$ cat src/rtl/fetch_ifid_stage.sv
// PC register, next-PC select and IF/ID pipeline register with stall/flush debug counters.
// All outputs registered (1-cycle latency); a redirect overrides both hold enables.
module fetch_ifid_stage #(
  parameter int               XLEN      = 64,
  parameter logic [XLEN-1:0]  RESET_PC  = '0,
  parameter logic [31:0]      NOP_INSTR = 32'h0000_0013,
  parameter int               CNT_W     = 32
) (
  input  logic             clk,
  input  logic             reset,
  input  logic             PC_Write,
  input  logic             IF_ID_Write,
  input  logic             Branch_Taken,
  input  logic [XLEN-1:0]  Branch_Target,
  input  logic [31:0]      Instr_in,
  output logic [XLEN-1:0]  PC_out,
  output logic [XLEN-1:0]  IFID_PC,
  output logic [31:0]      IFID_Instr,
  output logic             IFID_Valid,
  output logic             Misalign_Flag,
  output logic [CNT_W-1:0] Stall_Count,
  output logic [CNT_W-1:0] Flush_Count
);

  logic [XLEN-1:0]  pc_q, pc_d;
  logic [XLEN-1:0]  ifid_pc_q, ifid_pc_d;
  logic [31:0]      ifid_instr_q, ifid_instr_d;
  logic             ifid_valid_q, ifid_valid_d;
  logic             misalign_q, misalign_d;
  logic [CNT_W-1:0] stall_cnt_q, stall_cnt_d;
  logic [CNT_W-1:0] flush_cnt_q, flush_cnt_d;

  always_comb begin
    pc_d         = pc_q;
    ifid_pc_d    = ifid_pc_q;
    ifid_instr_d = ifid_instr_q;
    ifid_valid_d = ifid_valid_q;
    misalign_d   = misalign_q;
    stall_cnt_d  = stall_cnt_q;
    flush_cnt_d  = flush_cnt_q;

    if (Branch_Taken) begin
      // Redirect squashes the fetched instruction even when the hazard unit is holding.
      pc_d         = {Branch_Target[XLEN-1:2], 2'b00};
      ifid_pc_d    = '0;
      ifid_instr_d = NOP_INSTR;
      ifid_valid_d = 1'b0;
      if (Branch_Target[1:0] != 2'b00) begin
        misalign_d = 1'b1;
      end
      if (flush_cnt_q != {CNT_W{1'b1}}) begin
        flush_cnt_d = flush_cnt_q + CNT_W'(1);
      end
    end else begin
      if (PC_Write) begin
        pc_d = pc_q + XLEN'(4);
      end
      if (IF_ID_Write) begin
        ifid_pc_d    = pc_q;
        ifid_instr_d = Instr_in;
        ifid_valid_d = 1'b1;
      end
      if ((!PC_Write || !IF_ID_Write) && (stall_cnt_q != {CNT_W{1'b1}})) begin
        stall_cnt_d = stall_cnt_q + CNT_W'(1);
      end
    end
  end

  always_ff @(posedge clk or negedge reset) begin
    if (!reset) begin
      pc_q         <= RESET_PC;
      ifid_pc_q    <= '0;
      ifid_instr_q <= NOP_INSTR;
      ifid_valid_q <= 1'b0;
      misalign_q   <= 1'b0;
      stall_cnt_q  <= '0;
      flush_cnt_q  <= '0;
    end else begin
      pc_q         <= pc_d;
      ifid_pc_q    <= ifid_pc_d;
      ifid_instr_q <= ifid_instr_d;
      ifid_valid_q <= ifid_valid_d;
      misalign_q   <= misalign_d;
      stall_cnt_q  <= stall_cnt_d;
      flush_cnt_q  <= flush_cnt_d;
    end
  end

  assign PC_out        = pc_q;
  assign IFID_PC       = ifid_pc_q;
  assign IFID_Instr    = ifid_instr_q;
  assign IFID_Valid    = ifid_valid_q;
  assign Misalign_Flag = misalign_q;
  assign Stall_Count   = stall_cnt_q;
  assign Flush_Count   = flush_cnt_q;

endmodule

$ cat config.mk
export PLATFORM = asap7
export DESIGN_NAME = fetch_ifid_stage
export DESIGN_NICKNAME = d
export VERILOG_FILES = /design/src/rtl/fetch_ifid_stage.sv
export SDC_FILE = /design/constraint.sdc
export NUM_CORES = 1
export LEC_CHECK = 0
export BUFFER_PORTS_ARGS = -buffer_cell BUFx4_ASAP7_75t_R
export CAP_MARGIN = 0
export CORE_MARGIN = 1.5
export CORE_UTILIZATION = 25
export CORNER = WC
export DETAILED_ROUTE_END_ITERATION = 8
export PLACE_DENSITY = 0.43
export SYNTH_ARGS = -nofsm -noshare
export SYNTH_HDL_FRONTEND = slang
export SYNTH_SLANG_ARGS = --single-unit
$ cat constraint.sdc
# times in ps, capacitances in fF
create_clock -name clk -period 580 [get_ports clk]
set_input_delay 58 -clock clk [delete_from_list [all_inputs] [get_ports clk]]
set_output_delay 58 -clock clk [all_outputs]
set_load 5 [all_outputs]
==> results by group, run 1 <==
Power and ir drop
  – Flop pwr share: 0.356
  – Peak VDD IR: 0.001980 V
  – Clock Power Share: 0.305
  – Logic pwr share: 0.339
  – Switching Share: 0.3553
  – Cell Int Power: 640.6 uW
  – Leak: 2444 nW
  – P per Cell Area: 4102 nW/um2
  – Switching power: 354.5 uW

STA
  – Setup violators final: 0
  – Final Hold Viols: 0
  – Period Utilization, post-route: 0.9626
  – Actual slew at the worst max-slew pin: 245.9 ps
  – FMAX: 1791 MHz
  – Period minus WS final: 558.3 ps
  – Max-slew violation count: 0
  – RSZ-0062 raised after global routing: false
  – Setup TNS: 0 ps
  – Worst Skew: 12.36 ps
  – Hold_ws: 6.291 ps
  – Max_slew headroom: 0.2315

Floorplan
  – CORE AREA: 736.3 um2
  – Number of core rows: 100
  – I/O pin count: 327
  – Die area: 917.7 um2
  – Die height: 30.29 um
  – Die width: 30.29 um
  – Initial core utilization: 0.2529

Drt
  – Drt wl/cell: 2.708 um
  – DR pass1 iterations: 4
  – Vias per cell: 6.745
  – M3 Wirelength: 2718 um
  – Routed Antenna Nets: 0
  – Routed wire length: 5936 um
  – Drt initial violations: 335
  – DRC viols: 0
  – M2 WL: 2434 um
  – DR WL M4: 533 um
  – Vias: 14,780

Setup path
  – Critical path cell sequence: OR4x1, OR4x1, BUFx2, OR4x1, AND2x2, OAI22x1
  – Critical path launch point type: register
  – Max incr delay on CP: 127 ps
  – CP required: 663 ps
  – Setup Crit Path Kind: reg -> reg
  – Worst path bufs/invs: 1
  – Crit-path leading delay family: simple AND/OR/NAND/NOR gates
  – Worst endpoint data arrival time: 641 ps
  – Worst-path fanout max: 16
  – CP max stage cell: OR4x1
  – Critical path's most frequent cell: OR4x1
  – Crit path capture type: register

Clocking
  – CTS tree: done
  – Hold buffers post-CTS: 114
  – Maximum clock insertion buffer count: 3
  – CTS buffer count: 17
  – Setup Buffers After CTS: 0
  – Clock root buffer: BUFx8
  – Clk slew on worst S/H paths: 21 ps
  – Clk sink count: 223
  – H-tree depth: 1
  – Clock Latency Late Sink: 126 ps

Logic synthesis
  – Synth top area share: 0.4539
  – Top cells by area, synth: DFFASRHQNx1, BUFx2, OA211x2
  – Post-synthesis register bit count: 223
  – Yosys cell types: 35
  – Async SR Flop Fraction: 1.000
  – Sequential area share after synthesis: 0.4539
  – Post-synthesis average cell area: 0.1370 um2
  – Synthesized area: 186.2 um2
  – Area leader, netlist: DFFASRHQNx1
  – Cells after Synth: 1,359
  – YS warnings: 1
  – Primary FF master, synth: DFFASRHQNx1

Global route
  – Gr ovfl total: 0
  – Number of global-route vias before repair: 13,550
  – First-pass GRT wire length: 8634 um
  – Largest net degree at the start of global routing: 71
  – Total GRT Usage: 0.07478

Run
  – Max_cap viols: 0

Min path
  – Hold Crit Class: in -> reg

Finish
  – Area delta synth->final: 30.60%
  – Finished Core Util: 0.3303
  – Share of layout cells above drive strength 1: 0.4158
  – Post-layout nets: 2,035
  – Diode count: 0

Placement
  – Detailed placement HPWL: 4488 um
  – IO buf count: 324
  – GP Congestion: 0.5495

Run status
  – Status: completed
[sequential cells by signal (all words and copies together) (netlist names)]
name	count
Flush_Count	32
IFID_PC	63
Misalign_Flag	1
IFID_Instr	32
IFID_Valid	1
PC_out	62
Stall_Count	32
[power by group through the flow]
stage	logic (mW)	clock network [mW]	registers, mW
6_report	0.338	0.305	0.355
5_1_grt	0.355	0.325	0.358
4_1_cts	0.343	0.313	0.355
3_5_place_dp	0.330	0	0.360
3_3_place_gp	0.330	0	0.360
2_1_floorplan	0.219	0	0.358
[worst paths after layout]
kind	start	to	slack [ps]	depth (start not counted)
setup / recovery	PC_out[4]	PC_out[25]	22	6
hold / removal	Branch_Target[49]	PC_out[49]	6	3
setup reg to reg	PC_out[4]	PC_out[25]	22	6
hold reg to reg	Flush_Count[31]	Flush_Count[31]	88	1
max in group asynchronous	reset	IFID_Instr[1]	452	4
min in group asynchronous	reset	IFID_Instr[25]	7	4
[logic make-up after synthesis]
group / after synthesis / share of synthesized area
compound gates: 224 / 0.1418
xor+xnor: 63 / 0.05426
buf+inv: 413 / 0.1279
flops: 223 / 0.4539
other cells: 2 / 0.0004697
simple gates: 434 / 0.2216
[area by class of cell]
cell class              instances  area, um2
fillers                      3637      493.1
flip-flops and latches        223      84.53
multi-input cells             721      77.78
repair buffers                510      47.17
inverters                     236      10.41
tie cells                     225      9.842
well taps                     251      7.319
clock buffers                  23      5.847
clock inverters                 3     0.3062
[cell usage in the layout, fill, tap and decap left out, types with 4 or more instances in the layout]
cell         count
XNOR2x2         63
OR4x1           93
AO22x1          18
INVx1          233
BUFx10           4
AO21x1          38
TIEHIx1        223
OR3x1           67
AND4x1           7
BUFx5            5
AO31x2           5
OR4x2            7
NAND2x1        108
AND2x2          37
OA211x2         98
OR2x2           33
AOI221x1         4
DFFASRHQNx1    223
NOR3x1          11
BUFx4          322
AND3x1          14
OA21x2          19
BUFx2          180
NOR2x1          29
AOI21x1          7
BUFx16f         14
OR5x1           26
OAI21x1         22
[synthesized netlist by cell type, types with 4 or more instances]
| cell type | count |
|---|---|
| AND2x2 | 37 |
| AND3x1 | 14 |
| AND4x1 | 7 |
| AO21x1 | 38 |
| AO22x1 | 18 |
| AO31x2 | 5 |
| AOI21x1 | 7 |
| AOI221x1 | 4 |
| BUFx2 | 164 |
| BUFx3 | 5 |
| BUFx6f | 6 |
| DFFASRHQNx1 | 223 |
| INVx1 | 236 |
| NAND2x1 | 108 |
| NOR2x1 | 29 |
| NOR3x1 | 11 |
| OA211x2 | 98 |
| OA21x2 | 19 |
| OAI21x1 | 22 |
| OR2x2 | 33 |
| OR3x1 | 67 |
| OR4x1 | 93 |
| OR4x2 | 7 |
| OR5x1 | 26 |
| XNOR2x2 | 63 |
[worst register-to-register path: stages (launching register included)]
cell and delay [ps]:
DFFASRHQNx1 93, OR4x1 99, OR4x1 129, BUFx2 75, OR4x1 67, AND2x2 35
OAI22x1 20
[per-layer routing]
layer	up-vias	track usage	part of all wire
M2	8424	0.1738	0.41
M6	0	0	0
M1	5353	-	-
M7	-	0	0
M3	816	0.1441	0.46
M4	191	0.02976	0.090
M5	0	0.01933	0.042
[stage by stage]
| step | cell area (um2) | cells | setup WS (ps) | total power [mW] |
|---|---|---|---|---|
| final | 243.2 | 2192 | 21.71 | 0.9976 |
| after global routing | 243.2 | 2192 | 8.643 | 1.038 |
| after CTS | 243.1 | 2190 | 28.04 | 1.011 |
| after detailed placement | 228.5 | 2050 | 33.43 | 0.6902 |
| after global placement | 228.5 | 2050 | 33.09 | 0.6902 |
| after floorplan | 196.0 | 1582 | 56.80 | 0.5766 |
Power figures use the tool's default switching activity.
==> run 2, diff against run 1 <==
Settings changed: PLACE_DENSITY 0.43 to unset, PLACE_DENSITY_LB_ADDON set to 0.08.
==> run 2 against run 1 <==
  * Combinational power is essentially flat
  * Count of clock-buffer cells in the layout decreased by 3
  * Clock skew decreased by 2.7 ps
  * Largest power group unchanged
  * Global-route usage increased by 0.26 points
  * Largest cell class unchanged
  * Clock power down 4%
  * Fmax up 4.3%
  * Via count is 0.61% lower
  * Die area unchanged
  * Critical path depth fell by 1
==> results by group, run 2 (synthesis gave the netlist of run 1 again) <==
Global route
  – Largest net degree at the start of global routing: 67 (was 71)
  – First-pass GRT wire length: 8823 um (was 8634 um)
  – Gr ovfl total: 0 (unchanged)
  – Number of global-route vias before repair: 13,430 (was 13,550)
  – Total GRT Usage: 0.07734 (was 0.07478)

STA
  – Setup TNS: 0 ps (unchanged)
  – Worst Skew: 9.616 ps (was 12.36 ps)
  – Max-slew violation count: 0 (unchanged)
  – FMAX: 1869 MHz (was 1791 MHz)
  – Period Utilization, post-route: 0.9227 (was 0.9626)
  – Setup violators final: 0 (unchanged)
  – Period minus WS final: 535.1 ps (was 558.3 ps)
  – Max_slew headroom: 0.2420 (was 0.2315)
  – Actual slew at the worst max-slew pin: 242.6 ps (was 245.9 ps)
  – RSZ-0062 raised after global routing: false (unchanged)
  – Final worst slack: 44.85 ps (was 21.71 ps)
  – Final Hold Viols: 0 (unchanged)

Finish
  – Largest register FFs: 63 (unchanged)
  – Commonest non-fill, non-tap cell in the layout: BUFx4 (unchanged)
  – Share of layout cells above drive strength 1: 0.4158 (unchanged)
  – Area delta synth->final: 30.53% (was 30.60%)
  – Diode count: 0 (unchanged)
  – Post-layout nets: 2,036 (was 2,035)
  – # fillers: 3,729 (was 3,637)
  – Commonest cells after routing, fill and taps aside: BUFx4, INVx1, DFFASRHQNx1, TIEHIx1, BUFx2 (unchanged)

Setup path
  – Critical path's most frequent cell: OR4x1 (unchanged)
  – Crit-path leading delay family: simple AND/OR/NAND/NOR gates (unchanged)
  – CP Launch Point: PC_out[4] (unchanged)
  – CP required: 666 ps (was 663 ps)
  – Critical path launch point type: register (unchanged)
  – Critical path cell sequence: OR4x1, OR4x1, OR4x1, NAND2x1, OA222x2 (was OR4x1, OR4x1, BUFx2, OR4x1, AND2x2, OAI22x1)
  – CP max stage cell: OR4x1 (unchanged)
  – Max incr delay on CP: 117 ps (was 127 ps)
  – Worst endpoint data arrival time: 622 ps (was 641 ps)
  – Reg2reg start: PC_out[4] (unchanged)
  – Worst path bufs/invs: 0 (was 1)
  – Worst-path fanout max: 15 (was 16)
  – Crit path capture type: register (unchanged)
  – Setup Crit Path Kind: reg -> reg (unchanged)

Floorplan
  – Initial core utilization: 0.2529 (unchanged)
  – Die area: 917.7 um2 (unchanged)
  – CORE AREA: 736.3 um2 (unchanged)
  – I/O pin count: 327 (unchanged)
  – Die width: 30.29 um (unchanged)
  – Number of core rows: 100 (unchanged)
  – Die height: 30.29 um (unchanged)

Placement
  – GP Congestion: 0.5717 (was 0.5495)
  – Pre-CTS setup slack: 48.26 ps (was 33.43 ps)
  – Detailed placement HPWL: 4638 um (was 4488 um)
  – IO buf count: 324 (unchanged)

Drt
  – DRC viols: 0 (unchanged)
  – Routed Antenna Nets: 0 (unchanged)
  – Vias per cell: 6.703 (was 6.745)
  – M2 WL: 2565 um (was 2434 um)
  – Drt initial violations: 222 (was 335)
  – M3 Wirelength: 2779 um (was 2718 um)
  – Drt wl/cell: 2.795 um (was 2.708 um)
  – Vias: 14,690 (was 14,780)
  – DR WL M4: 504 um (was 533 um)
  – Routed wire length: 6127 um (was 5936 um)
  – DR pass1 iterations: 3 (was 4)

Clocking
  – Clk sink count: 223 (unchanged)
  – Maximum clock insertion buffer count: 3 (unchanged)
  – Clock Latency Late Sink: 123 ps (was 126 ps)
  – Clk slew on worst S/H paths: 23 ps (was 21 ps)
  – CTS buffer count: 17 (unchanged)
  – Clock root buffer: BUFx8 (unchanged)
  – CTS tree: done (unchanged)
  – H-tree depth: 1 (unchanged)

Min path
  – Hold Crit Class: in -> reg (unchanged)
  – Worst hold start: Branch_Target[54] (was Branch_Target[49])

Power and ir drop
  – P per Cell Area: 4066 nW/um2 (was 4102 nW/um2)
  – Peak VDD IR: 0.002588 V (was 0.001980 V)
  – Leak: 2444 nW (about the same)

Run status
  – Status: completed (unchanged)

Run
  – Max_cap viols: 0 (unchanged)
[run 2: final timing paths]
kind | cells after the start | endpoint | slack (ps)
max in group asynchronous | 5 | IFID_Instr[13] | 428
worst max-delay path | 5 | PC_out[45] | 45
worst max register to register | 5 | PC_out[45] | 45
min in group asynchronous | 4 | IFID_Instr[0] | 8
worst min register to register | 1 | Flush_Count[31] | 90
worst min-delay path | 4 | PC_out[54] | 6
[run 2: layer usage]
| layer | GRT usage | up-vias |
|---|---|---|
| M7 | 0 | - |
| M1 | - | 5354 |
| M5 | 0.02391 | 2 |
| M3 | 0.1462 | 740 |
| M4 | 0.02682 | 212 |
| M6 | 0 | 0 |
| M2 | 0.1834 | 8386 |
[run 2: what timing repair did]
item	4_1_cts	5_1_grt
hold endpoints to repair	131	13
hold buffers	96	14
setup buffers	0	0
[run 2: layout make-up]
| type | instances | area, um2 | share of cell area |
|---|---|---|---|
| sequential | 223 | 84.53 | 0.3478 |
| clock inverter | 5 | 0.4082 | 0.001679 |
| tap | 251 | 7.319 | 0.03011 |
| clock buffer | 20 | 5.468 | 0.02249 |
| tie | 225 | 9.842 | 0.04049 |
| multi-input combinational | 721 | 77.78 | 0.3200 |
| timing repair buffer | 511 | 47.31 | 0.1946 |
| inverter | 236 | 10.41 | 0.04283 |
[run 2: per-stage QoR]
stage,power (mW),cell area (um2),hold slack (ps),std cells,util
finish,0.9884,243.1,5.924,2192,0.3301
global route,1.030,243.1,0.006217,2192,0.3301
CTS,1.001,242.1,0.5219,2178,0.3288
detailed placement,0.6922,229.1,66.97,2057,0.3111
global placement,0.6926,229.1,68.11,2057,0.3111
floorplan,0.5766,196.0,15.16,1582,-
[run 2: worst register-to-register path: stages, from the launching register on]
cell and delay (ps):
DFFASRHQNx1 110, OR4x1 79, OR4x1 117, OR4x1 101, NAND2x1 36, OA222x2 56
[run 2: power breakdown]
part,internal (mW),switching [mW]
sequential,0.321,0.0328
combinational,0.153,0.184
clock,0.157,0.137
total,0.632,0.354
